This design was run with modified .lib files in place of the original ASAP7 PDK's. Gate delays, capacitances and power were changed (see the excerpt below), so these are not the results of the original ASAP7. The PDK's .lef, .gds and wire RC files are unchanged.

`config.mk`:
```
export PLATFORM = asap7
export DESIGN_NAME = pdm_mic_rx_flat
export DESIGN_NICKNAME = d
export VERILOG_FILES = /design/src/rtl/pdm_mic_rx_if.sv /design/src/rtl/pdm_mic_rx.sv /design/src/flat_wrapper.sv
export SDC_FILE = /design/constraint.sdc
export NUM_CORES = 1
export LEC_CHECK = 0
export BUFFER_PORTS_ARGS = -buffer_cell BUFx2_ASAP7_75t_R
export CAP_MARGIN = 40
export CORE_MARGIN = 1.5
export CORE_UTILIZATION = 63
export CORNER = TC
export DETAILED_ROUTE_END_ITERATION = 16
export PLACE_DENSITY = 0.84
export SYNTH_ARGS = -nofsm -noshare
export SYNTH_HDL_FRONTEND = slang
export SYNTH_SLANG_ARGS = --single-unit
export TC_NLDM_LIB_FILES = /design/modified/asap7sc7p5t_AO_RVT_TT_nldm_211120.lib /design/modified/asap7sc7p5t_INVBUF_RVT_TT_nldm_220122.lib /design/modified/asap7sc7p5t_OA_RVT_TT_nldm_211120.lib /design/modified/asap7sc7p5t_SIMPLE_RVT_TT_nldm_211120.lib /design/modified/asap7sc7p5t_SEQ_RVT_TT_nldm_220123.lib
```
`constraint.sdc`:
```
# times in ps, capacitances in fF
create_clock -name clk -period 1431 [get_ports clk]
set_input_delay 143.1 -clock clk [delete_from_list [all_inputs] [get_ports clk]]
set_output_delay 143.1 -clock clk [all_outputs]
set_load 3 [all_outputs]
```
`src/rtl/pdm_mic_rx_if.sv`:
```
// pdm_mic_rx_if: microphone pins and decimated sample stream of pdm_mic_rx
interface pdm_mic_rx_if;
    logic       enable;
    logic       M_CLK;
    logic       M_DATA;
    logic       M_LRSEL;
    logic [7:0] value;
    logic       valid;
    logic       running;
    modport master (input enable, M_DATA, output M_CLK, M_LRSEL, value, valid, running);
    modport slave  (output enable, M_DATA, input M_CLK, M_LRSEL, value, valid, running);
endinterface

```
`src/rtl/pdm_mic_rx.sv`:
```
// pdm_mic_rx: PDM mic clock + 2nd-order CIC decimator to 8-bit samples; `define PDM_RX_SIGNED_EN for signed output
module pdm_mic_rx #(
    parameter int CLK_DIV    = 50,
    parameter int DECIM_LOG2 = 6
) (
    input  logic         clk,
    input  logic         reset_n,
    pdm_mic_rx_if.master bus
);
    localparam int W  = 2 * DECIM_LOG2 + 1;
    localparam int DW = $clog2(CLK_DIV);
    localparam logic [DW-1:0] DIV_LAST = DW'(CLK_DIV - 1);
    localparam logic [W-1:0]  SAT_MAX  = {1'b0, {(W-1){1'b1}}};
`ifdef PDM_RX_SIGNED_EN
    localparam logic [7:0] VALUE_RST = 8'h00;
`else
    localparam logic [7:0] VALUE_RST = 8'h80;
`endif
    typedef enum logic [1:0] {IDLE, SETTLE, RUN} state_t;
    state_t state, state_nxt;
    logic [1:0]            sync;
    logic [DW-1:0]         div_cnt;
    logic                  m_clk;
    logic [DECIM_LOG2-1:0] dec_cnt;
    logic                  settle_cnt;
    logic [W-1:0]          i1, i2, i2_d, c1_d, i1_nxt, i2_nxt, c1, c2;
    logic [7:0]            usat, sample, sample_nxt;
    logic                  valid_q, cap, dec_done;
    // A bit is captured on the M_CLK falling edge; the R-th capture closes a decimation window
    assign cap      = state != IDLE && div_cnt == DIV_LAST && m_clk;
    assign dec_done = cap && &dec_cnt;
    assign i1_nxt   = i1 + W'(sync[1]);
    assign i2_nxt   = i2 + i1_nxt;
    assign c1       = i2_nxt - i2_d;
    assign c2       = c1 - c1_d;
    assign usat     = c2 > SAT_MAX ? 8'hFF : c2[W-2 -: 8];
`ifdef PDM_RX_SIGNED_EN
    assign sample_nxt = {~usat[7], usat[6:0]};
`else
    assign sample_nxt = usat;
`endif
    // Two-flop synchronizer for the asynchronous PDM data
    always_ff @(posedge clk or negedge reset_n) begin
        if (!reset_n) sync <= '0;
        else          sync <= {sync[0], bus.M_DATA};
    end
    // State register
    always_ff @(posedge clk or negedge reset_n) begin
        if (!reset_n) state <= IDLE;
        else          state <= state_nxt;
    end
    // Next state: disable always wins; SETTLE ends after its second decimation result
    always_comb begin
        state_nxt = !bus.enable ? IDLE :
                    state == IDLE ? SETTLE :
                    (state == SETTLE && dec_done && settle_cnt) ? RUN : state;
    end
    // Outputs driven from state and datapath registers
    always_comb begin
        bus.M_CLK   = m_clk;
        bus.M_LRSEL = 1'b0;
        bus.running = state == RUN;
        bus.value   = sample;
        bus.valid   = valid_q;
    end
    // Divider, CIC integrators/combs and output sample; filter state clears on the way to IDLE, sample holds
    always_ff @(posedge clk or negedge reset_n) begin
        if (!reset_n) begin
            div_cnt    <= '0;
            m_clk      <= 1'b0;
            dec_cnt    <= '0;
            settle_cnt <= 1'b0;
            i1         <= '0;
            i2         <= '0;
            i2_d       <= '0;
            c1_d       <= '0;
            sample     <= VALUE_RST;
            valid_q    <= 1'b0;
        end else begin
            valid_q <= dec_done && state == RUN && state_nxt == RUN;
            if (dec_done && state == RUN && state_nxt == RUN) sample <= sample_nxt;
            if (state_nxt == IDLE) begin
                div_cnt    <= '0;
                m_clk      <= 1'b0;
                dec_cnt    <= '0;
                settle_cnt <= 1'b0;
                i1         <= '0;
                i2         <= '0;
                i2_d       <= '0;
                c1_d       <= '0;
            end else if (state != IDLE) begin
                div_cnt <= div_cnt == DIV_LAST ? '0 : div_cnt + DW'(1);
                if (div_cnt == DIV_LAST) m_clk <= ~m_clk;
                if (cap) begin
                    i1      <= i1_nxt;
                    i2      <= i2_nxt;
                    dec_cnt <= dec_cnt + DECIM_LOG2'(1);
                end
                if (dec_done) begin
                    i2_d       <= i2_nxt;
                    c1_d       <= c1;
                    settle_cnt <= 1'b1;
                end
            end
        end
    end
endmodule

```
`src/flat_wrapper.sv`:
```
// flat-port wrapper written by rule: the top's interface ports become plain ports
module pdm_mic_rx_flat 
#(
    parameter int CLK_DIV    = 50,
    parameter int DECIM_LOG2 = 6
)
  (clk, reset_n, bus_enable, bus_M_DATA, bus_M_CLK, bus_M_LRSEL, bus_value, bus_valid, bus_running);
  pdm_mic_rx_if bus_i ();
  input  logic clk;
  input  logic reset_n;
  input wire logic [$bits(bus_i.enable)-1:0] bus_enable;
  input wire logic [$bits(bus_i.M_DATA)-1:0] bus_M_DATA;
  output wire logic [$bits(bus_i.M_CLK)-1:0] bus_M_CLK;
  output wire logic [$bits(bus_i.M_LRSEL)-1:0] bus_M_LRSEL;
  output wire logic [$bits(bus_i.value)-1:0] bus_value;
  output wire logic [$bits(bus_i.valid)-1:0] bus_valid;
  output wire logic [$bits(bus_i.running)-1:0] bus_running;
  assign bus_i.enable = bus_enable;
  assign bus_i.M_DATA = bus_M_DATA;
  assign bus_M_CLK = bus_i.M_CLK;
  assign bus_M_LRSEL = bus_i.M_LRSEL;
  assign bus_value = bus_i.value;
  assign bus_valid = bus_i.valid;
  assign bus_running = bus_i.running;
  pdm_mic_rx #(.CLK_DIV(CLK_DIV), .DECIM_LOG2(DECIM_LOG2)) u_core (.clk(clk), .reset_n(reset_n), .bus(bus_i));
endmodule
```
`asap7_excerpts/config.mk`:
```
# Some lines of asap7/config.mk
# A value set with ?= is a default, which the design's own settings replace.
export DONT_USE_CELLS          = *x1p*_ASAP7* *xp*_ASAP7*
export DONT_USE_CELLS          += SDF* ICG*
export PLACE_DENSITY ?= 0.60
export MIN_ROUTING_LAYER       ?= M2
export MIN_CLK_ROUTING_LAYER   ?= M4
export MAX_ROUTING_LAYER       ?= M7
```
`asap7_excerpts/tech.lef`:
```
# Some lines of asap7/lef/asap7_tech_1x_201209.lef
LAYER M1
  TYPE ROUTING ;
  DIRECTION VERTICAL ;
  PITCH 0.036 ;
  WIDTH 0.018 ;
END M1
LAYER M2
  TYPE ROUTING ;
  DIRECTION HORIZONTAL ;
  WIDTH 0.018 ;
  PITCH 0.045 0.036 ;
END M2
LAYER M3
  TYPE ROUTING ;
  DIRECTION VERTICAL ;
  PITCH 0.036 ;
  WIDTH 0.018 ;
END M3
LAYER M4
  TYPE ROUTING ;
  DIRECTION HORIZONTAL ;
  PITCH 0.048 ;
  WIDTH 0.024 ;
END M4
LAYER M5
  TYPE ROUTING ;
  DIRECTION VERTICAL ;
  PITCH 0.048 ;
  WIDTH 0.024 ;
END M5
LAYER M6
  TYPE ROUTING ;
  DIRECTION HORIZONTAL ;
  PITCH 0.064 ;
  WIDTH 0.032 ;
END M6
LAYER M7
  TYPE ROUTING ;
  DIRECTION VERTICAL ;
  PITCH 0.064 ;
  WIDTH 0.032 ;
  TYPE ROUTING ;
  DIRECTION VERTICAL ;
END M7
# Some lines of asap7/lef/asap7sc7p5t_28_R_1x_220121a.lef
SITE asap7sc7p5t
  CLASS CORE ;
  SIZE 0.054 BY 0.270 ;
END asap7sc7p5t
```
`asap7_excerpts/setRC.tcl`:
```
# Some lines of asap7/setRC.tcl
# kohm/um and fF/um, for estimates until the routed wires are extracted.
set_layer_rc -layer M2 -resistance 4.62311E-02 -capacitance 1.84542E-01
set_layer_rc -layer M3 -resistance 3.63251E-02 -capacitance 1.53955E-01
set_layer_rc -layer M4 -resistance 2.03083E-02 -capacitance 1.89434E-01
set_layer_rc -layer M5 -resistance 1.93005E-02 -capacitance 1.71593E-01
set_layer_rc -layer M6 -resistance 1.18619E-02 -capacitance 1.76146E-01
set_layer_rc -layer M7 -resistance 1.25311E-02 -capacitance 1.47030E-01
set_wire_rc -signal -resistance 3.23151E-02 -capacitance 1.73323E-01
set_wire_rc -clock -resistance 5.13971E-02 -capacitance 1.44549E-01
```
`asap7_excerpts/modified/cells.lib`:
```
/* modified .lib: these are not the original PDK's values */
/* Excerpt of the modified library that the flow read. It holds, for a selection of cell families,
   the type with the most instances after synthesis of the first run. It also covers part of the
   worst setup path after layout of the first run. Delay tables are given for some arcs of that
   path, cut to the rows and columns near its slews and loads. Where several tables fit an arc's
   edges, the slowest sets its delay; tables that set no delay on this path are left out. Further
   tables are examples, with their first few index points only. All files have the units and
   conditions of the first. Everything else is left out. */
/* /design/modified/asap7sc7p5t_AO_RVT_TT_nldm_211120.lib (modified) */
library (asap7sc7p5t_AO_RVT_TT_nldm_211120) {
  delay_model : table_lookup;
  capacitive_load_unit (1,ff);
  leakage_power_unit : "1pW";
  time_unit : "1ps";
  voltage_unit : "1V";
  input_threshold_pct_fall : 50;
  input_threshold_pct_rise : 50;
  nom_voltage : 0.7;
  output_threshold_pct_fall : 50;
  output_threshold_pct_rise : 50;
  slew_lower_threshold_pct_fall : 10;
  slew_lower_threshold_pct_rise : 10;
  slew_upper_threshold_pct_fall : 90;
  slew_upper_threshold_pct_rise : 90;
  lu_table_template (delay_template_7x7_x1) {
    variable_1 : input_net_transition;
    variable_2 : total_output_net_capacitance;
  }
  cell (AO21x1_ASAP7_75t_R) {
    area : 0.08748;
    leakage_power () {
      value : 128.613;
    }
    pin (Y) {
      direction : output;
      function : "(A1 * A2) + (B)";
    }
    pin (A1) {
      direction : input;
      capacitance : 0.644989;
      rise_capacitance : 0.644989;
      fall_capacitance : 0.635076;
    }
    pin (A2) {
      direction : input;
      capacitance : 0.661223;
      rise_capacitance : 0.661223;
      fall_capacitance : 0.660748;
    }
    pin (B) {
      direction : input;
      capacitance : 0.662055;
      rise_capacitance : 0.654832;
      fall_capacitance : 0.662055;
    }
  }
  cell (AO31x2_ASAP7_75t_R) {
    area : 0.23328;
    pin (Y) {
      direction : output;
      function : "(A1 * A2 * A3) + (B)";
      timing () {
        related_pin : "B";
        timing_sense : positive_unate;
        timing_type : combinational;
        when : "(A1 * A2 * !A3)";
        cell_fall (delay_template_7x7_x1) {
          index_1 ("20, 40, 80");
          index_2 ("1.44, 2.88");
          values ( \
            "27.9413, 31.42", \
            "34.2067, 37.8049", \
            "42.4689, 46.1603" \
          );
        }
      }
    }
    pin (A1) {
      direction : input;
      capacitance : 1.28477;
      rise_capacitance : 1.27076;
      fall_capacitance : 1.28477;
    }
    pin (A2) {
      direction : input;
      capacitance : 1.19589;
      rise_capacitance : 1.19589;
      fall_capacitance : 1.19363;
    }
    pin (A3) {
      direction : input;
      capacitance : 1.18395;
      rise_capacitance : 1.18395;
      fall_capacitance : 1.18066;
    }
    pin (B) {
      direction : input;
      capacitance : 1.05766;
      rise_capacitance : 1.05766;
      fall_capacitance : 1.05623;
    }
  }
}
/* /design/modified/asap7sc7p5t_INVBUF_RVT_TT_nldm_220122.lib (modified) */
library (asap7sc7p5t_INVBUF_RVT_TT_nldm_211120) {
  lu_table_template (delay_template_7x7_x1) {
    variable_1 : input_net_transition;
    variable_2 : total_output_net_capacitance;
  }
  cell (BUFx2_ASAP7_75t_R) {
    area : 0.0729;
    leakage_power () {
      value : 199.182;
    }
    pin (Y) {
      direction : output;
      function : "A";
      timing () {
        related_pin : "A";
        timing_sense : positive_unate;
        timing_type : combinational;
        cell_rise (delay_template_7x7_x1) {
          index_1 ("5, 10");
          index_2 ("1.44, 2.88, 5.76");
          values ( \
            "13.0257, 15.576, 20.1715", \
            "14.393, 16.8897, 21.5695" \
          );
        }
      }
    }
    pin (A) {
      direction : input;
      capacitance : 0.603735;
      rise_capacitance : 0.603735;
      fall_capacitance : 0.60368;
    }
  }
  cell (INVx1_ASAP7_75t_R) {
    area : 0.04374;
    leakage_power () {
      value : 98.2249;
    }
    pin (Y) {
      direction : output;
      function : "!A";
      timing () {
        related_pin : "A";
        timing_sense : negative_unate;
        timing_type : combinational;
        cell_fall (delay_template_7x7_x1) {
          index_1 ("20, 40, 80, 160");
          index_2 ("0.72, 1.44, 2.88");
          values ( \
            "12.6326, 16.7179, 23.0021", \
            "16.5862, 22.2782, 30.729", \
            "21.6969, 29.6474, 41.4957", \
            "28.1481, 39.0486, 55.4569" \
          );
        }
      }
    }
    pin (A) {
      direction : input;
      capacitance : 0.644725;
      rise_capacitance : 0.644725;
      fall_capacitance : 0.644433;
    }
  }
}
/* /design/modified/asap7sc7p5t_OA_RVT_TT_nldm_211120.lib (modified) */
library (asap7sc7p5t_OA_RVT_TT_nldm_211120) {
  lu_table_template (delay_template_7x7_x1) {
    variable_1 : input_net_transition;
    variable_2 : total_output_net_capacitance;
  }
  power_lut_template (power_template_7x7_x1) {
    variable_1 : input_transition_time;
    variable_2 : total_output_net_capacitance;
  }
  cell (OA211x2_ASAP7_75t_R) {
    area : 0.11664;
    leakage_power () {
      value : 153.693;
    }
    pin (Y) {
      direction : output;
      function : "(A1 * B * C) + (A2 * B * C)";
      timing () {
        related_pin : "A2";
        timing_sense : positive_unate;
        timing_type : combinational;
        cell_fall (delay_template_7x7_x1) {
          index_1 ("5, 10, 20");
          index_2 ("1.44, 2.88, 5.76");
          values ( \
            "39.1317, 44.055, 51.9388", \
            "40.7799, 45.6885, 53.5565", \
            "44.3839, 49.2871, 57.1651" \
          );
        }
      }
      internal_power () {
        related_pin : "C";
        when : "(!A1 * A2 * B)";
        rise_power (power_template_7x7_x1) {
          index_1 ("5, 10");
          index_2 ("1.44, 2.88, 5.76");
          values ( \
            "0.107646, 0.111182, 0.1157", \
            "0.106519, 0.110134, 0.114962" \
          );
        }
      }
    }
    pin (A1) {
      direction : input;
      capacitance : 0.629639;
      rise_capacitance : 0.623229;
      fall_capacitance : 0.629639;
    }
    pin (A2) {
      direction : input;
      capacitance : 0.666811;
      rise_capacitance : 0.66648;
      fall_capacitance : 0.666811;
    }
    pin (B) {
      direction : input;
      capacitance : 0.508017;
      rise_capacitance : 0.508017;
      fall_capacitance : 0.499938;
    }
    pin (C) {
      direction : input;
      capacitance : 0.521746;
      rise_capacitance : 0.521746;
      fall_capacitance : 0.510654;
    }
  }
}
/* /design/modified/asap7sc7p5t_SIMPLE_RVT_TT_nldm_211120.lib (modified) */
library (asap7sc7p5t_SIMPLE_RVT_TT_nldm_211120) {
  lu_table_template (delay_template_7x7_x1) {
    variable_1 : input_net_transition;
    variable_2 : total_output_net_capacitance;
  }
  power_lut_template (power_template_7x7_x1) {
    variable_1 : input_transition_time;
    variable_2 : total_output_net_capacitance;
  }
  cell (AND2x2_ASAP7_75t_R) {
    area : 0.08748;
    leakage_power () {
      value : 176.747;
    }
    pin (Y) {
      direction : output;
      function : "(A * B)";
      timing () {
        related_pin : "A";
        timing_sense : positive_unate;
        timing_type : combinational;
        cell_rise (delay_template_7x7_x1) {
          index_1 ("5, 10, 20");
          index_2 ("1.44, 2.88");
          values ( \
            "20.9951, 24.8666", \
            "22.3038, 26.1636", \
            "24.7981, 28.6513" \
          );
        }
      }
    }
    pin (A) {
      direction : input;
      capacitance : 0.662157;
      rise_capacitance : 0.662157;
      fall_capacitance : 0.644041;
    }
    pin (B) {
      direction : input;
      capacitance : 0.721061;
      rise_capacitance : 0.720654;
      fall_capacitance : 0.721061;
    }
  }
  cell (FAx1_ASAP7_75t_R) {
    area : 0.20412;
    pin (CON) {
      direction : output;
      function : "(!A * !B) + (!A * !CI) + (!B * !CI)";
      timing () {
        related_pin : "B";
        timing_sense : negative_unate;
        timing_type : combinational;
        when : "(!A * CI)";
        cell_rise (delay_template_7x7_x1) {
          index_1 ("40, 80, 160");
          index_2 ("0.72, 1.44, 2.88, 5.76, 11.52");
          values ( \
            "37.0483, 44.1189, 57.6051, 84.3252, 136.865", \
            "48.2234, 57.5674, 73.3601, 100.293, 152.75", \
            "63.6438, 75.7598, 96.8047, 130.291, 184.888" \
          );
        }
      }
    }
    pin (SN) {
      direction : output;
      function : "(A * B * !CI) + (A * !B * CI) + (!A * B * CI) + (!A * !B * !CI)";
    }
    pin (A) {
      direction : input;
      capacitance : 1.77215;
      rise_capacitance : 1.76859;
      fall_capacitance : 1.77215;
    }
    pin (B) {
      direction : input;
      capacitance : 1.93681;
      rise_capacitance : 1.93598;
      fall_capacitance : 1.93681;
    }
    pin (CI) {
      direction : input;
      capacitance : 1.44963;
      rise_capacitance : 1.44753;
      fall_capacitance : 1.44963;
    }
  }
  cell (MAJx2_ASAP7_75t_R) {
    area : 0.13122;
    leakage_power () {
      value : 298.894;
    }
    pin (Y) {
      direction : output;
      function : "(A * B) + (A * C) + (B * C)";
    }
    pin (A) {
      direction : input;
      capacitance : 0.579689;
      rise_capacitance : 0.579336;
      fall_capacitance : 0.579689;
    }
    pin (B) {
      direction : input;
      capacitance : 1.09388;
      rise_capacitance : 1.08521;
      fall_capacitance : 1.09388;
    }
    pin (C) {
      direction : input;
      capacitance : 0.93024;
      rise_capacitance : 0.93024;
      fall_capacitance : 0.929433;
    }
  }
  cell (NAND2x1_ASAP7_75t_R) {
    area : 0.08748;
    leakage_power () {
      value : 123.168;
    }
    pin (Y) {
      direction : output;
      function : "(!A) + (!B)";
      timing () {
        related_pin : "A";
        timing_sense : negative_unate;
        timing_type : combinational;
        cell_rise (delay_template_7x7_x1) {
          index_1 ("5, 10, 20");
          index_2 ("0.72, 1.44, 2.88");
          values ( \
            "9.23562, 11.8738, 17.0193", \
            "10.7623, 13.4871, 18.6154", \
            "14.0181, 16.6915, 21.8834" \
          );
        }
      }
    }
    pin (A) {
      direction : input;
      capacitance : 1.11891;
      rise_capacitance : 1.11891;
      fall_capacitance : 1.07799;
    }
    pin (B) {
      direction : input;
      capacitance : 1.11907;
      rise_capacitance : 1.11739;
      fall_capacitance : 1.11907;
    }
  }
  cell (NOR2x1_ASAP7_75t_R) {
    area : 0.08748;
    leakage_power () {
      value : 112.426;
    }
    pin (Y) {
      direction : output;
      function : "(!A * !B)";
      timing () {
        related_pin : "B";
        timing_sense : negative_unate;
        timing_type : combinational;
        cell_fall (delay_template_7x7_x1) {
          index_1 ("80, 160");
          index_2 ("0.72, 1.44");
          values ( \
            "27.6581, 35.5659", \
            "36.956, 47.7464" \
          );
        }
      }
    }
    pin (A) {
      direction : input;
      capacitance : 1.05143;
      rise_capacitance : 1.01193;
      fall_capacitance : 1.05143;
    }
    pin (B) {
      direction : input;
      capacitance : 1.06804;
      rise_capacitance : 1.06804;
      fall_capacitance : 1.06545;
    }
  }
  cell (OR3x1_ASAP7_75t_R) {
    area : 0.08748;
    leakage_power () {
      value : 204.488;
    }
    pin (Y) {
      direction : output;
      function : "(A) + (B) + (C)";
      timing () {
        related_pin : "A";
        timing_sense : positive_unate;
        timing_type : combinational;
        cell_rise (delay_template_7x7_x1) {
          index_1 ("5, 10, 20");
          index_2 ("0.72, 1.44, 2.88");
          values ( \
            "13.3047, 16.365, 22.1807", \
            "14.9804, 18.0349, 23.8598", \
            "17.8554, 20.9173, 26.7486" \
          );
        }
      }
    }
    pin (A) {
      direction : input;
      capacitance : 0.727556;
      rise_capacitance : 0.727556;
      fall_capacitance : 0.724977;
    }
    pin (B) {
      direction : input;
      capacitance : 0.680266;
      rise_capacitance : 0.666344;
      fall_capacitance : 0.680266;
    }
    pin (C) {
      direction : input;
      capacitance : 0.680618;
      rise_capacitance : 0.665397;
      fall_capacitance : 0.680618;
    }
  }
  cell (TIEHIx1_ASAP7_75t_R) {
    area : 0.04374;
    leakage_power () {
      value : 1.13988;
    }
    pin (H) {
      direction : output;
      function : "1";
    }
  }
  cell (XNOR2x2_ASAP7_75t_R) {
    area : 0.16038;
    leakage_power () {
      value : 411.574;
    }
    pin (Y) {
      direction : output;
      function : "(A * B) + (!A * !B)";
      timing () {
        related_pin : "A";
        timing_sense : positive_unate;
        timing_type : combinational;
        when : "B";
        cell_rise (delay_template_7x7_x1) {
          index_1 ("10, 20, 40");
          index_2 ("2.88, 5.76, 11.52");
          values ( \
            "25.1092, 31.0681, 41.9739", \
            "27.2081, 33.1448, 44.0527", \
            "31.1772, 37.1507, 48.0934" \
          );
        }
      }
      internal_power () {
        related_pin : "B";
        when : "!A";
        rise_power (power_template_7x7_x1) {
          index_1 ("5, 10, 20");
          index_2 ("1.44, 2.88");
          values ( \
            "0.450516, 0.457727", \
            "0.446873, 0.453785", \
            "0.44151, 0.448422" \
          );
        }
      }
    }
    pin (A) {
      direction : input;
      capacitance : 1.06992;
      rise_capacitance : 1.06523;
      fall_capacitance : 1.06992;
    }
    pin (B) {
      direction : input;
      capacitance : 1.03438;
      rise_capacitance : 1.03438;
      fall_capacitance : 0.919347;
    }
  }
}
/* /design/modified/asap7sc7p5t_SEQ_RVT_TT_nldm_220123.lib (modified) */
library (asap7sc7p5t_SEQ_RVT_TT_nldm_220123) {
  lu_table_template (delay_template_7x7) {
    variable_1 : input_net_transition;
    variable_2 : total_output_net_capacitance;
  }
  power_lut_template (passive_power_template_7x1) {
    variable_1 : input_transition_time;
  }
  cell (DFFASRHQNx1_ASAP7_75t_R) {
    area : 0.37908;
    leakage_power () {
      value : 568.453;
    }
    pin (QN) {
      direction : output;
      function : "IQN";
      timing () {
        related_pin : "CLK";
        timing_sense : non_unate;
        timing_type : rising_edge;
        cell_fall (delay_template_7x7) {
          index_1 ("10, 20, 40, 80");
          index_2 ("2.88, 5.76, 11.52");
          values ( \
            "51.7091, 61.7809, 77.9955", \
            "54.2297, 64.3033, 80.5192", \
            "58.4804, 68.5571, 84.7845", \
            "64.646, 74.7254, 90.9555" \
          );
        }
      }
    }
    pin (CLK) {
      direction : input;
      capacitance : 0.615656;
      rise_capacitance : 0.615656;
      fall_capacitance : 0.613258;
      internal_power () {
        when : "(!D * !RESETN * !SETN * !QN)";
        rise_power (passive_power_template_7x1) {
          index_1 ("5, 10");
          values ( \
            "0.176229, 0.174311" \
          );
        }
      }
    }
    pin (D) {
      direction : input;
      capacitance : 0.747033;
      rise_capacitance : 0.747033;
      fall_capacitance : 0.743144;
    }
    pin (RESETN) {
      direction : input;
      capacitance : 0.983921;
      rise_capacitance : 0.983921;
      fall_capacitance : 0.980641;
    }
    pin (SETN) {
      direction : input;
      capacitance : 1.43567;
      rise_capacitance : 1.43273;
      fall_capacitance : 1.43567;
    }
    ff (IQN,IQNN) {
      clear : "!SETN";
      clocked_on : "CLK";
      next_state : "!D";
      preset : "!RESETN";
    }
  }
}
```
The following results are with the modified .lib, not the original.
== Word level (Yosys, flattened, before mapping) ==
Index checks and enable logic that the tools add are counted.
Word-level totals
  register bits after elaboration: 79
  bits in latches: 0
  bits in writable memories: 0
  bits in read-only memories: 0
  input port bits: 4
  output and inout bits: 12
  memories: 0
Operators by class
  $add $sub $neg: 6
  multipliers: 0
  divide/modulo/power cells: 0
  order comparisons: 1
  equal/unequal tests: 4
  shifts and indexed selects: 0
  multiplexer cells: 28
  bitwise operators: 1
  reductions and logical operators: 18
Operators by type and width (number)
  $mux W13: 12
  $mux W6: 6
  $sub A13 B13 Y13: 2
  $add A13 B1 Y13: 1
  $add A13 B13 Y13: 1
  $gt A13 B12 Y1 const B: 1
  $add A6 B1 Y6 const B: 2
  $reduce_bool A2 Y1: 5
  $mux W8: 1
  $logic_and A1 B1 Y1: 7
  $eq A6 B6 Y1 const B: 1
  $mux W1: 6
  $mux W2: 3
  $reduce_and A2 Y1: 3
  $reduce_and A6 Y1: 1
  $eq A2 B2 Y1 const B: 2
  $logic_not A2 Y1: 2
  $eq A2 B1 Y1 const B: 1
  $not A1 Y1: 1

== Longest topological paths before layout ==
Gate-level depths: netlist of the first run.
  depth after elaboration: 12
  gate-level depth with buffers: 23

== Least setup slack after synthesis of the first run ==
Ideal clock, no wire load.
  path kind: register -> register
  from: reg u_core.sync[1]
  to: reg u_core.sample[2] (netlist: u_core.bus.value[2])
  setup time: 16.8 ps
  data arrival time: 1029.4 ps
  data required time: 1414.2 ps
  setup slack: 384.9 ps
  stages on the path, launching flop included: 23
  path buffers: 1
  clock period less this slack: 1046.1 ps
  cell sequence: DFFASRHQNx1 BUFx6f NOR3x1 NOR2x1 FAx1 FAx1 INVx1 FAx1 INVx1 FAx1 INVx1 FAx1 FAx1 INVx1 FAx1 NOR2x1 AO31x2 MAJx2 MAJx2 OA211x2 OAI22x1 XNOR2x2 OA31x2
On the way
  word-level cells in the longest chain between the ends: 6
Ends and longest elaborated chain
  from (decl): RTL line pdm_mic_rx.sv:21  | logic [1:0] sync;
  from (signal assigned): RTL line pdm_mic_rx.sv:45  | else sync <= {sync[0], bus.M_DATA};
  $add A13 B1 Y13 (*): RTL line pdm_mic_rx.sv:32  | assign i1_nxt = i1 + W'(sync[1]);
  $add A13 B13 Y13 (*): RTL line pdm_mic_rx.sv:33  | assign i2_nxt = i2 + i1_nxt;
  $sub A13 B13 Y13 (*): RTL line pdm_mic_rx.sv:34  | assign c1 = i2_nxt - i2_d;
  $sub A13 B13 Y13 (*): RTL line pdm_mic_rx.sv:35  | assign c2 = c1 - c1_d;
  $gt A13 B12 Y1: RTL line pdm_mic_rx.sv:36  | assign usat = c2 > SAT_MAX ? 8'hFF : c2[W-2 -: 8];
  $mux W8 (*): RTL line pdm_mic_rx.sv:36
  to (signal assigned): RTL line pdm_mic_rx.sv:81  | if (dec_done && state == RUN && state_nxt == RUN) sample <= sample_nxt;
  to (decl): RTL line pdm_mic_rx.sv:27  | logic [7:0] usat, sample, sample_nxt;
Mark *: on every way between the ends. The rest lies on a longest branch, timed or not.
A chain may end at the register's enable or synchronous reset.

== Final worst setup path of the first run ==
Same ends and word-level chain as after synthesis.

== The excerpt's cells in the synthesized netlist of the first run ==
Instances and area
  DFFASRHQNx1: number 79, area 29.947 µm²
  INVx1: number 65, area 2.843 µm²
  NAND2x1: number 41, area 3.587 µm²
  XNOR2x2: number 36, area 5.774 µm²
  BUFx2: number 35, area 2.552 µm²
  OA211x2: number 32, area 3.732 µm²
  AO21x1: number 31, area 2.712 µm²
  AND2x2: number 27, area 2.362 µm²
  OR3x1: number 22, area 1.925 µm²
  NOR2x1: number 15, area 1.312 µm²
  MAJx2: number 13, area 1.706 µm²
  AO31x2: number 9, area 2.100 µm²
  FAx1: number 9, area 1.837 µm²
  TIEHIx1: number 1, area 0.044 µm²
  types not in the excerpt (34): number 211, area 27.717 µm²
  all cells: number 626, area 90.148 µm²

== Worst setup path after layout of the first run, arc by arc ==
With extracted wires. A load is pins plus wire; the timer also models wire resistance, so a delay can differ from the table's value at that load.
Launch
  path kind: register -> register
  clock arrival at the launching flip-flop: 50.9 ps
Arc by arc
  DFFASRHQNx1: timing arc CLK -> QN, transitions rise -> fall, input wire delay 0.0 ps, slew at the input 21.7 ps, load capacitance 10.29 fF, arc delay 77.0 ps
  NOR3x1: timing arc C -> Y, transitions fall -> rise, input wire delay 0.7 ps, slew at the input 67.8 ps, load capacitance 1.80 fF, arc delay 37.1 ps
  NOR2x1: timing arc A -> Y, transitions rise -> fall, input wire delay 0.1 ps, slew at the input 48.9 ps, load capacitance 2.81 fF, arc delay 40.9 ps
  FAx1: timing arc B -> CON, transitions fall -> rise, input wire delay 0.3 ps, slew at the input 44.0 ps, load capacitance 5.36 fF, arc delay 82.1 ps
  FAx1: timing arc CI -> CON, transitions rise -> fall, input wire delay 0.5 ps, slew at the input 133.6 ps, load capacitance 3.31 fF, arc delay 75.4 ps
  FAx1: timing arc CON -> SN, transitions fall -> rise, input wire delay 0.0 ps, slew at the input 91.7 ps, load capacitance 2.22 fF, arc delay 53.4 ps
  INVx1: timing arc A -> Y, transitions rise -> fall, input wire delay 0.1 ps, slew at the input 101.6 ps, load capacitance 1.97 fF, arc delay 37.0 ps
  FAx1: timing arc B -> CON, transitions fall -> rise, input wire delay 0.0 ps, slew at the input 44.2 ps, load capacitance 0.93 fF, arc delay 40.4 ps
  INVx1: timing arc A -> Y, transitions rise -> fall, input wire delay 0.1 ps, slew at the input 55.0 ps, load capacitance 1.54 fF, arc delay 25.6 ps
  FAx1: timing arc CI -> CON, transitions fall -> rise, input wire delay 0.1 ps, slew at the input 28.8 ps, load capacitance 3.44 fF, arc delay 56.3 ps
  INVx1: timing arc A -> Y, transitions rise -> fall, input wire delay 0.1 ps, slew at the input 93.1 ps, load capacitance 2.69 fF, arc delay 42.0 ps
  FAx1: timing arc CI -> CON, transitions fall -> rise, input wire delay 0.2 ps, slew at the input 48.9 ps, load capacitance 3.21 fF, arc delay 61.9 ps
  FAx1: timing arc CON -> SN, transitions rise -> fall, input wire delay 0.0 ps, slew at the input 91.8 ps, load capacitance 2.93 fF, arc delay 50.9 ps
  FAx1: timing arc B -> CON, transitions fall -> rise, input wire delay 0.6 ps, slew at the input 105.6 ps, load capacitance 2.02 fF, arc delay 70.4 ps
  INVx1: timing arc A -> Y, transitions rise -> fall, input wire delay 0.1 ps, slew at the input 84.8 ps, load capacitance 1.48 fF, arc delay 30.5 ps
  FAx1: timing arc CI -> CON, transitions fall -> rise, input wire delay 0.1 ps, slew at the input 35.1 ps, load capacitance 3.57 fF, arc delay 59.9 ps
  NOR2x1: timing arc B -> Y, transitions rise -> fall, input wire delay 0.2 ps, slew at the input 96.4 ps, load capacitance 1.12 fF, arc delay 34.3 ps
  AO31x2: timing arc B -> Y, transitions fall -> fall, input wire delay 0.1 ps, slew at the input 36.9 ps, load capacitance 1.10 fF, arc delay 32.3 ps
  MAJx2: timing arc C -> Y, transitions fall -> fall, input wire delay 0.1 ps, slew at the input 9.9 ps, load capacitance 2.23 fF, arc delay 36.1 ps
  MAJx2: timing arc B -> Y, transitions fall -> fall, input wire delay 0.1 ps, slew at the input 17.9 ps, load capacitance 1.66 fF, arc delay 38.7 ps
  OA211x2: timing arc A2 -> Y, transitions fall -> fall, input wire delay 0.1 ps, slew at the input 15.5 ps, load capacitance 1.55 fF, arc delay 43.1 ps
  OAI22x1: timing arc B2 -> Y, transitions fall -> rise, input wire delay 0.1 ps, slew at the input 19.5 ps, load capacitance 1.20 fF, arc delay 23.1 ps
  XNOR2x2: timing arc A -> Y, transitions rise -> rise, input wire delay 0.1 ps, slew at the input 30.6 ps, load capacitance 10.52 fF, arc delay 43.4 ps
  OA31x2: timing arc A2 -> Y, transitions rise -> rise, input wire delay 2.1 ps, slew at the input 50.3 ps, load capacitance 0.86 fF, arc delay 46.4 ps
End of the path
  data arrival time: 1194.9 ps
  data required time: 1468.3 ps
  setup slack: 273.4 ps

The following results are with the modified .lib, not the original.
==> results of run 1 <==
## worst paths after layout
check / cells after the start / end / start / slack [ps]
min in group asynchronous: 1 / u_core.state[0]$_DFF_PN0_ / reset_n / 126
worst max register to register: 21 / u_core.bus.value[2]$_DFFE_PN0P_ / u_core.sync[1]$_DFF_PN0_ / 273
worst max-delay path: 21 / u_core.bus.value[2]$_DFFE_PN0P_ / u_core.sync[1]$_DFF_PN0_ / 273
worst min register to register: 1 / u_core.sync[1]$_DFF_PN0_ / u_core.sync[0]$_DFF_PN0_ / 41
max in group asynchronous: 2 / u_core.i1[0]$_DFFE_PN0P_ / reset_n / 1189
worst min-delay path: 1 / u_core.sync[1]$_DFF_PN0_ / u_core.sync[0]$_DFF_PN0_ / 41
## routing by layer
layer	up-vias	global-route usage	part of all wire
M4	17	0.0176	0.090
M3	321	0.182	0.54
M7	-	0	0
M5	0	0.0164	0.012
M1	2250	-	-
M2	3401	0.186	0.36
M6	0	0	0
## registers in the layout (all words and copies together) (netlist names)
name,count
u_core.i2_d,13
u_core.sync,2
u_core.bus.valid,1
u_core.bus.M_CLK,1
u_core.dec_cnt,6
u_core.bus.value,8
u_core.settle_cnt,1
u_core.i2,13
u_core.i1,13
u_core.c1_d,13
u_core.state,2
u_core.div_cnt,6
## final cells by class
cell class                 count  area, µm²  area share
multi-input combinational    440       54.1       0.563
sequential                    79       29.9       0.312
tie                           80       3.50      0.0364
inverter                      65       2.84      0.0296
tap                           86       2.51      0.0261
timing repair buffer          17       1.63      0.0170
clock buffer                   9      0.919     0.00957
clock inverter                 7      0.569     0.00592
## critical path, stage by stage (launching register included)
cell and delay [ps]:
DFFASRHQNx1 77, NOR3x1 37, NOR2x1 41, FAx1 82, FAx1 129, INVx1 37
FAx1 40, INVx1 26, FAx1 56, INVx1 42, FAx1 113, FAx1 70
INVx1 31, FAx1 60, NOR2x1 34, AO31x2 32, MAJx2 36, MAJx2 39
OA211x2 43, OAI22x1 23, XNOR2x2 43, OA31x2 46
## cells in the mapped netlist, types with 8 or more instances
master / instances
XNOR2x2: 36
AND2x2: 27
BUFx2: 35
OAI21x1: 17
OA211x2: 32
NOR2x1: 15
NAND2x1: 41
XOR2x2: 17
AO32x1: 11
OR2x2: 15
OR3x1: 22
AO22x1: 18
AO21x1: 31
FAx1: 9
AND3x1: 18
DFFASRHQNx1: 79
OA31x2: 11
OR4x1: 12
OA21x2: 18
INVx1: 65
MAJx2: 13
AO221x1: 8
AO31x2: 9
## report_power, final
group          switching [µW]  internal (µW)
clock network            29.3           13.2
logic                    5.33          0.713
registers               0.559           23.7
total                    35.2           37.6
## per-stage QoR
step           worst slack (ps)  cell area, µm²
3_3_place_gp                302            94.1
6_report                    273            96.0
5_1_grt                     224            96.0
4_1_cts                     276            96.0
2_1_floorplan               385            93.6
3_5_place_dp                276            94.5
## kinds of logic after synthesis
family	after synthesis
AOI/OAI and AO/OA	186
and+or+nand+nor	174
buffers and inverters	105
DFF	79
xor gates and xnor gates	58
adders and majority gates	22
other	2
==> summary.md, run 1 <==
| Metric | Value |
|---|---|
| Avg Synthesized Cell Area | `0.144 µm²` |
| Fraction of the mapped netlist area in simple logic gates | `0.183` |
| Number of cells produced by synthesis | `626` |
| Layout Area Growth over Synthesis | `6.52%` |
| Share of the clock period used by the worst path after layout | `0.809` |
| Cell leakage power | `0.120 µW` |
| Clk buf depth | `2` |
| Total vias in the final route | `5989` |
| Count of buffers from port buffering | `14` |
| Commonest register cell after synthesis | `DFFASRHQNx1` |
| Result of the run | `finished, final reports clean` |
| Accumulated negative setup slack | `0 ps` |
| Clock input transition at the sequential cells of the worst setup and hold paths | `22 ps` |
| Die outline height | `15.0 µm` |
| Number of max-slew violations in the final report | `0` |
| Clock tree from TritonCTS | `built` |
| Power Density | `759 nW/µm²` |
| First-pass GRT wire length | `2.52 mm` |
| Max capacitance violation total | `0` |
| Sum of routed wire segments on M2 | `541 µm` |
| Overall global routing resource usage | `0.0831` |
| Worst endpoint required time | `1468 ps` |
| Critical path arrival | `1195 ps` |
| Fraction of layout cells with a size suffix above 1 | `0.321` |
| Worst max-slew margin expressed relative to the limit | `0.124` |
| Vias per cell | `7.65` |
| Die X | `15.0 µm` |
| Hold_ws | `40.7 ps` |
| Critical path class | `reg2reg` |
| Number of distinct library cells after synthesis | `48` |
| Post-DP HPWL | `1.13 mm` |
| Path type of the worst min-delay path | `reg2reg` |
| Number of post-CTS setup repair buffers | `0` |
| Fraction of the core area covered by cells at the end of the flow | `0.693` |
| Clock Tree Root | `BUFx4` |
| Starting density of the core | `0.651` |
| Layout Skew | `4.47 ps` |
| Amount of wire on M4 after detailed routing | `136 µm` |
| Number of instances resized during post-cts repair | `0` |
| Total grt overflow | `0` |
| Wire length per cell | `1.93 µm` |
| Core outline area | `139 µm²` |
| Final hold vios | `0` |
| Total DRC errors in the routed layout | `0` |
| Total of warnings raised by yosys | `1` |
| Antenna violation net count after detailed routing | `0` |
| Top cell type's share of synthesized area | `0.332` |
| Boundary pin count | `16` |
| Area leader, netlist | `DFFASRHQNx1` |
| Layout filler cell count | `680` |
| Num CTS Buffers | `9` |
| Total die area | `224 µm²` |
| TritonRoute pass-1 iters | `3` |
| Antenna diodes | `0` |
| Commonest cells after routing, fill and taps aside | `DFFASRHQNx1, TIEHIx1, INVx1` |
| Layout Cells excl Fill | `783` |
| Unrepaired setup endpoints after global routing | `false` |
| Final weighted congestion of routability-driven global placement | `0.539` |
| Endpoint type of the worst setup path | `flip-flop` |
| Routed WL | `1.51 mm` |
| Count of state elements after synthesis | `79` |
| Post-cts hold buffer count | `0` |
| Dominant cells by area after synthesis | `DFFASRHQNx1, XNOR2x2, OA211x2` |
| # setup viols final | `0` |
| Worst ir drop on vdd | `0.419 mV` |
| Number of violations reported at the end of detailed-routing iteration 0 | `183` |
| Synthesized-area fraction occupied by xor and xnor cells | `0.104` |
| Max Fanout on Critical Path | `10` |
| Layout Nets | `705` |
| Combinational family with the most area after synthesis | `compound AO/OA/AOI/OAI gates` |
| Netlist area before placement | `90.1 µm²` |
| Post-layout total power | `72.9 µW` |
| TritonCTS sink count | `79` |
| Largest net degree at the start of global routing | `49` |
| Adder-Cell Fraction of Synth Area | `0.0393` |
| Async S/R FF share, synth | `1.00` |
| CP startpoint kind | `flip-flop` |
| Site row count | `43` |
| Worst slew pin tran | `280 ps` |
| Share of the synthesized area in compound gates (AO/OA/AOI/OAI) | `0.274` |
| Via count of the first global-routing pass | `5476` |
| Register area share after synthesis | `0.332` |
| Clock period minus final worst setup slack | `1158 ps` |
| Routed length on M3 | `817 µm` |
| H-Tree Depth | `3` |
| # placed instances | `767` |
| Clock insertion delay at the later pin of the skew report | `52 ps` |
| Highest clock rate | `864 MHz` |
Power figures use the tool's default switching activity.
==> inputs of run 2 (changes only) <==
--- a/config.mk
+++ b/config.mk
@@ -5,13 +5,14 @@
 export SDC_FILE = /design/constraint.sdc
 export NUM_CORES = 1
 export LEC_CHECK = 0
+export ABC_AREA = 1
 export BUFFER_PORTS_ARGS = -buffer_cell BUFx2_ASAP7_75t_R
 export CAP_MARGIN = 40
 export CORE_MARGIN = 1.5
 export CORE_UTILIZATION = 63
 export CORNER = TC
 export DETAILED_ROUTE_END_ITERATION = 16
-export PLACE_DENSITY = 0.84
+export PLACE_DENSITY = 0.85
 export SYNTH_ARGS = -nofsm -noshare
 export SYNTH_HDL_FRONTEND = slang
 export SYNTH_SLANG_ARGS = --single-unit
==> constraint.sdc (replaced) <==
# times in ps, capacitances in fF
create_clock -name clk -period 1087 [get_ports clk]
set_input_delay 108.7 -clock clk [delete_from_list [all_inputs] [get_ports clk]]
set_output_delay 108.7 -clock clk [all_outputs]
set_load 3 [all_outputs]
The following results are with the modified .lib, not the original.
==> summary.md, run 2 <==
| Metric | Value |
|---|---|
| Result of the run | `finished, final reports clean` |
| Die X | `14.4 µm (-3.6%)` |
| Top cell type's share of synthesized area | `0.364 (+0.0319)` |
| Wire length per cell | `1.65 µm (-14%)` |
| Power Density | `1190 nW/µm² (+57%)` |
| Antenna violation net count after detailed routing | `0 (unchanged)` |
| Number of distinct library cells after synthesis | `37 (-23%)` |
| Highest clock rate | `1080 MHz (+25%)` |
| Share of power burned in registers | `0.316 (-0.017)` |
| Number of cells produced by synthesis | `606 (-3.2%)` |
| Clock input transition at the sequential cells of the worst setup and hold paths | `25 ps (+3 ps)` |
| TritonRoute pass-1 iters | `3 (unchanged)` |
| Final non-filler cell area | `90.8 µm² (-5.5%)` |
| Accumulated negative setup slack | `0 ps (unchanged)` |
| Layout Area Growth over Synthesis | `10.4%` |
| TritonCTS sink count | `79 (unchanged)` |
| Dominant cells by area after synthesis | `DFFASRHQNx1, NAND2x1, XOR2x2` |
| Register area share after synthesis | `0.364 (+0.0319)` |
| CP Capture Point | `u_core.bus.value[3]$_DFFE_PN0P_` |
| Worst Reg-to-Reg Cells | `22 (+4.8%)` |
| Fraction of layout cells with a size suffix above 1 | `0.182 (-0.140)` |
| # setup viols final | `0 (unchanged)` |
| Number of instances resized during post-cts repair | `0 (unchanged)` |
| Overall global routing resource usage | `0.0810 (-0.00215)` |
| Clock period minus final worst setup slack | `927 ps (-230 ps)` |
| Count of buffers from port buffering | `14 (unchanged)` |
| Worst slew pin tran | `202 ps (-78.2 ps)` |
| Clock Tree Root | `BUFx4` |
| Number of max-slew violations in the final report | `0 (unchanged)` |
| Worst endpoint required time | `1123 ps (-345 ps)` |
| Commonest register cell after synthesis | `DFFASRHQNx1` |
| Commonest non-fill, non-tap cell in the layout | `INVx1` |
| Boundary pin count | `16 (unchanged)` |
| Post-DP HPWL | `1.02 mm (-9.3%)` |
| Async S/R FF share, synth | `1.00 (unchanged)` |
| Final hold vios | `0 (unchanged)` |
| Critical path arrival | `964 ps (-231 ps)` |
| Clock tree from TritonCTS | `built` |
| Total of warnings raised by yosys | `1 (unchanged)` |
| Most common cell in the synthesized netlist | `INVx1` |
| Critical Path Source | `u_core.sync[1]$_DFF_PN0_` |
| Total grt overflow | `0 (unchanged)` |
| Site row count | `41 (-4.7%)` |
| Unrepaired setup endpoints after global routing | `false` |
| Core outline area | `126 µm² (-9.0%)` |
| Antenna diodes | `0 (unchanged)` |
| Commonest cells after routing, fill and taps aside | `INVx1, NAND2x1, DFFASRHQNx1, TIEHIx1, XOR2x2` |
| Fraction of power consumed by the clock network | `0.577 (-0.005)` |
| Netlist area before placement | `82.2 µm² (-8.8%)` |
| Num CTS Buffers | `9 (unchanged)` |
| Reg2Reg Launch Point | `u_core.sync[1]$_DFF_PN0_` |
| Area leader, netlist | `DFFASRHQNx1` |
| Total die area | `208 µm² (-7.0%)` |
| Part of the total power dissipated in combinational logic | `0.107 (+0.023)` |
| Share of the clock period used by the worst path after layout | `0.853 (+0.0443)` |
| Starting density of the core | `0.652 (+0.00143)` |
| Vias per cell | `6.50 (-15%)` |
| H-Tree Depth | `3 (unchanged)` |
| Max capacitance violation total | `0 (unchanged)` |
| Sw Ratio | `0.506 (+0.0234)` |
| Die outline height | `14.4 µm (-3.6%)` |
| Total vias in the final route | `5117 (-15%)` |
| Clk buf depth | `2 (unchanged)` |
| Count of state elements after synthesis | `79 (unchanged)` |
| Worst max-slew margin expressed relative to the limit | `0.368 (+0.244)` |
| Max Fanout on Critical Path | `8 (-2)` |
| Avg Synthesized Cell Area | `0.136 µm² (-5.8%)` |
| Hold_ws | `40.8 ps (+0.0436 ps)` |
| Clock insertion delay at the later pin of the skew report | `53 ps (+2 ps)` |
| Number of post-CTS setup repair buffers | `0 (unchanged)` |
| Routed WL | `1.30 mm (-14%)` |
| CP startpoint kind | `flip-flop` |
| Internal power contribution | `53.5 µW (+42%)` |
| P_sw | `54.8 µW (+56%)` |
| Worst ir drop on vdd | `0.901 mV (+120%)` |
| Synth top cells by count | `INVx1, NAND2x1, DFFASRHQNx1` |
| Number of violations reported at the end of detailed-routing iteration 0 | `68 (-63%)` |
| Path type of the worst min-delay path | `reg2reg` |
| Capture point of the worst reg-to-reg path | `u_core.bus.value[3]$_DFFE_PN0P_` |
| Critical path class | `reg2reg` |
| Layout Skew | `5.21 ps (+0.746 ps)` |
| R2R setup slack | `160 ps (-114 ps)` |
| Via count of the first global-routing pass | `4983 (-9.0%)` |
| Cell leakage power | `0.108 µW (-9.9%)` |
| First-pass GRT wire length | `2.25 mm (-11%)` |
| Endpoint type of the worst setup path | `flip-flop` |
| Layout Nets | `713 (+1.1%)` |
| Largest net degree at the start of global routing | `42 (-14%)` |
| Standard cell area after detailed placement | `88.4 µm² (-6.5%)` |
| Total DRC errors in the routed layout | `0 (unchanged)` |
| Post-cts hold buffer count | `0 (unchanged)` |
| Final weighted congestion of routability-driven global placement | `0.542 (+0.63%)` |
-- run 2: cell types whose count changed in the layout (fill, tap and decap cells not counted), moves of 17 or more --
cell,delta
NAND3x1,+22
NAND2x1,+59
AO21x1,-18
AOI21x1,+28
XOR2x2,+28
NOR2x1,+17
OR3x1,-17
XNOR2x2,-30
OA211x2,-28
INVx1,+55
AND2x2,-21
-- run 2: worst min-delay path by stage --
stage	slack, ps	endpoint	startpoint	cells after the start
detailed placement	41	u_core.sync[1]$_DFF_PN0_	u_core.sync[0]$_DFF_PN0_	1
CTS	41	u_core.sync[1]$_DFF_PN0_	u_core.sync[0]$_DFF_PN0_	1
floorplan	39	u_core.sync[1]$_DFF_PN0_	u_core.sync[0]$_DFF_PN0_	1
finish	41	u_core.sync[1]$_DFF_PN0_	u_core.sync[0]$_DFF_PN0_	1
global route	42	u_core.sync[1]$_DFF_PN0_	u_core.sync[0]$_DFF_PN0_	1
global placement	40	u_core.sync[1]$_DFF_PN0_	u_core.sync[0]$_DFF_PN0_	1
-- run 2: layer usage --
metal  part of all wire  up-vias  GRT usage  wire (µm)
M1                    -     1989          -          -
M2                 0.35     2916      0.168        461
M3                 0.56      194      0.184        732
M4                0.064       18     0.0169         83
M5                0.019        0     0.0222         25
M6                    0        0          0          0
M7                    0        -          0          0
-- run 2: through the flow --
step	instances	power, µW	util	worst slack (ps)
global placement	771	46.5	0.701	180
finish	787	108	0.720	160
CTS	787	109	0.720	155
detailed placement	771	46.8	0.701	156
global route	787	113	0.720	109
floorplan	684	43.7	-	219
-- run 2: critical path, cell delays in order, from the launching register on --
cell and delay [ps]:
DFFASRHQNx1 58, NOR2x2 38, XOR2x2 39, FAx1 54, FAx1 104, INVx1 35, FAx1 37, INVx1 25
FAx1 53, INVx1 31, FAx1 97, FAx1 51, INVx1 34, FAx1 34, INVx1 29, NAND3x1 28
AOI21x1 29, NAND2x2 17, NAND2x1 13, NAND3x1 21, AOI21x1 16, XOR2x2 42, AOI21x1 21
-- run 2: cell type report --
cell class,count,area [µm²]
flip-flops and latches,79,29.9
inverters,123,5.45
fillers,633,35.3
multi-input cells,390,45.8
clock buffers,9,0.919
repair buffers,17,1.28
tie cells,80,3.50
clock inverters,7,1.46
well taps,82,2.39
-- run 2: power by group through the flow --
stage	clock, µW	combinational (µW)	sequential, µW
floorplan	0	8.56	35.1
global placement	0	11.2	35.3
detailed placement	0	11.4	35.4
CTS	63.0	11.4	34.3
global route	66.1	12.3	34.3
finish	62.6	11.6	34.3
-- run 2: kinds of logic after synthesis --
logic type	count (synthesis)	share of synthesized area
flops	79	0.364
simple gates	201	0.249
fa+ha+maj	15	0.0319
buf+inv	135	0.0775
compound gates	119	0.169
other cells	2	0.00106
xor+xnor	55	0.108
==> inputs of run 3 (changes only) <==
--- a/config.mk
+++ b/config.mk
@@ -8,11 +8,13 @@
 export ABC_AREA = 1
 export BUFFER_PORTS_ARGS = -buffer_cell BUFx2_ASAP7_75t_R
 export CAP_MARGIN = 40
+export CELL_PAD_IN_SITES_DETAIL_PLACEMENT = 1
+export CELL_PAD_IN_SITES_GLOBAL_PLACEMENT = 1
 export CORE_MARGIN = 1.5
-export CORE_UTILIZATION = 63
+export CORE_UTILIZATION = 51
 export CORNER = TC
 export DETAILED_ROUTE_END_ITERATION = 16
-export PLACE_DENSITY = 0.85
+export PLACE_DENSITY = 0.84
 export SYNTH_ARGS = -nofsm -noshare
 export SYNTH_HDL_FRONTEND = slang
 export SYNTH_SLANG_ARGS = --single-unit
The following results are with the modified .lib, not the original.
==> summary.md, run 3 (same netlist as run 2, synthesis figures left out) <==
| Metric | Value |
|---|---|
| Path type of the worst min-delay path | `reg2reg` |
| Unrepaired setup endpoints after global routing | `false` |
| Vias per cell | `6.43 (-1.2%)` |
| Total die area | `246 µm² (+18%)` |
| Clock insertion delay at the later pin of the skew report | `53 ps (about the same)` |
| Number of instances resized during post-cts repair | `0 (unchanged)` |
| Layout Nets | `713 (unchanged)` |
| First-pass GRT wire length | `2.38 mm (+5.8%)` |
| Via count of the first global-routing pass | `5193 (+4.2%)` |
| Commonest non-fill, non-tap cell in the layout | `INVx1` |
| CP startpoint kind | `flip-flop` |
| Clock tree from TritonCTS | `built` |
| Share of the clock period used by the worst path after layout | `0.861 (+0.00814)` |
| Worst path slowest cell | `FAx1` |
| Wire length per cell | `1.75 µm (+5.7%)` |
| Worst ir drop on vdd | `0.509 mV (-43%)` |
| Layout filler cell count | `1138 (+80%)` |
| Number of violations reported at the end of detailed-routing iteration 0 | `90 (+32%)` |
| Overall global routing resource usage | `0.0731 (-0.00794)` |
| Buffers plus inverters on the worst setup path | `5 (unchanged)` |
| Total vias in the final route | `5115 (-0.039%)` |
| Layout Skew | `5.16 ps (-0.0575 ps)` |
| Die outline height | `15.7 µm (+8.8%)` |
| Final weighted congestion of routability-driven global placement | `0.548 (+1.1%)` |
| Capture point of the worst reg-to-reg path | `u_core.bus.value[2]$_DFFE_PN0P_` |
| Highest clock rate | `1070 MHz (-0.95%)` |
| Reg2Reg Launch Point | `u_core.i1[0]$_DFFE_PN0P_` |
| Core outline area | `157 µm² (+24%)` |
| Starting density of the core | `0.524 (-0.128)` |
| Result of the run | `finished, final reports clean` |
| Num CTS Buffers | `9 (unchanged)` |
| Worst endpoint required time | `1122 ps (-2 ps)` |
| Clock Tree Root | `BUFx4` |
| # setup viols final | `0 (unchanged)` |
| Clock input transition at the sequential cells of the worst setup and hold paths | `24 ps (about the same)` |
| Max capacitance violation total | `0 (unchanged)` |
| Total DRC errors in the routed layout | `0 (unchanged)` |
| Critical path class | `reg2reg` |
| # placed instances | `781 (+1.3%)` |
| Cell leakage power | `0.108 µW (-0.59%)` |
| Post-cts hold buffer count | `0 (unchanged)` |
| Site row count | `46 (+12%)` |
| Layout Cells excl Fill | `796 (+1.1%)` |
| Antenna diodes | `0 (unchanged)` |
| Worst slew pin tran | `184 ps (-18.4 ps)` |
| Critical path arrival | `971 ps (+7 ps)` |
| TritonCTS sink count | `79 (unchanged)` |
| Endpoint type of the worst setup path | `flip-flop` |
| R2R setup slack | `151 ps (-9 ps)` |
| Die X | `15.7 µm (+8.8%)` |
| Number of max-slew violations in the final report | `0 (unchanged)` |
| Total grt overflow | `0 (unchanged)` |
| Boundary pin count | `16 (unchanged)` |
| Clock period minus final worst setup slack | `936 ps (+8.84 ps)` |
| Final hold vios | `0 (unchanged)` |
| Commonest cells after routing, fill and taps aside | `INVx1, NAND2x1, DFFASRHQNx1, TIEHIx1, XOR2x2` |
| Largest net degree at the start of global routing | `41 (-2.4%)` |
| Fraction of layout cells with a size suffix above 1 | `0.180 (-0.00116)` |
| Clk buf depth | `2 (unchanged)` |
| Kind of cell with the highest combined delay on the critical path | `adder cells` |
| Cell-by-cell trace of the critical path | `NOR2x2 > XOR2x2 > FAx1 > FAx1 > INVx1 > FAx1 > INVx1 > FAx1 > INVx1 > FAx1 > FAx1 > INVx1 > FAx1 > INVx1 > NAND3x1 > AOI21x1 > NAND2x2 > NAND2x1 > NAND3x1 > AOI21x1 > XOR2x2 > AOI21x1` |
| Cell type with the highest occurrence count on the critical path | `FAx1` |
| Layout Area Growth over Synthesis | `9.70%` |
| Antenna violation net count after detailed routing | `0 (unchanged)` |
| Accumulated negative setup slack | `0 ps (unchanged)` |
| Hold-critical path depth | `1 (unchanged)` |
| Hold_ws | `39.2 ps (-1.60 ps)` |
| H-Tree Depth | `3 (unchanged)` |
| Worst max-slew margin expressed relative to the limit | `0.426 (+0.0575)` |
| Count of buffers from port buffering | `14 (unchanged)` |
| Routed WL | `1.39 mm (+6.9%)` |
| Number of post-CTS setup repair buffers | `0 (unchanged)` |
| Biggest cell delay along the critical path | `107 ps (+3 ps)` |
| Capture endpoint of the worst hold path | `u_core.sync[1]$_DFF_PN0_` |
| Max Fanout on Critical Path | `8 (unchanged)` |
| Hold wc startpoint | `u_core.sync[0]$_DFF_PN0_` |
| Worst Reg-to-Reg Cells | `22 (unchanged)` |
| Power Density | `1150 nW/µm² (-4.1%)` |
| Critical Path Source | `u_core.i1[0]$_DFFE_PN0P_` |
| Post-DP HPWL | `1.10 mm (+8.1%)` |
| TritonRoute pass-1 iters | `4 (+1)` |
run 3: layout make-up:
class | instances | area [µm²] | share of cell area
Inverter | 123 | 5.45 | 0.0604
Timing Repair Buffer | 17 | 1.28 | 0.0142
Sequential cell | 79 | 29.9 | 0.332
Tap cell | 92 | 2.68 | 0.0297
Tie cell | 80 | 3.50 | 0.0388
Multi-Input combinational cell | 390 | 45.8 | 0.508
Clock inverter | 5 | 0.496 | 0.00549
Clock buffer | 10 | 1.02 | 0.0113
run 3: metal layers:
layer	wire length (µm)	global-route usage	share of wire	up-vias
M7	0	0	0	-
M6	0	0	0	0
M5	27	0.0215	0.019	0
M4	65	0.0139	0.047	25
M3	762	0.161	0.55	163
M2	535	0.156	0.38	2941
M1	-	-	-	1986
run 3: worst max path at each step:
| stage | to | slack (ps) | depth (start not counted) |
|---|---|---|---|
| final | u_core.bus.value[2]$_DFFE_PN0P_ | 151 | 22 |
| after global routing | u_core.bus.value[3]$_DFFE_PN0P_ | 99 | 22 |
| after CTS | u_core.bus.value[2]$_DFFE_PN0P_ | 143 | 22 |
| after detailed placement | u_core.bus.value[1]$_DFFE_PN0P_ | 147 | 22 |
| after global placement | u_core.bus.value[0]$_DFFE_PN0P_ | 175 | 22 |
| after floorplan | u_core.bus.value[0]$_DFFE_PN0P_ | 219 | 22 |
run 3: worst register-to-register path, delay by kind of cell, from the launching register on:
| family | cells | stage delay [ps] |
|---|---|---|
| fa+ha+maj | 7 | 440 |
| buf+inv | 5 | 156 |
| simple gates | 5 | 117 |
| xor+xnor | 2 | 82 |
| compound gates | 3 | 67 |
| flops | 1 | 57 |
run 3: where the power goes:
group	switching [µW]	leakage (µW)	internal, µW
sequential	1.79	0.0221	32.5
clock	38.6	0.00292	18.8
combinational	9.67	0.0827	1.86
total	50.0	0.108	53.2
run 3: per-stage QoR:
| stage | power [µW] | area (µm²) | setup WS (ps) | util |
|---|---|---|---|---|
| floorplan | 43.7 | 85.7 | 219 | - |
| global placement | 46.6 | 88.7 | 175 | 0.565 |
| detailed placement | 46.9 | 88.7 | 147 | 0.565 |
| CTS | 104 | 90.2 | 143 | 0.575 |
| global route | 108 | 90.2 | 98.7 | 0.575 |
| finish | 103 | 90.2 | 151 | 0.575 |
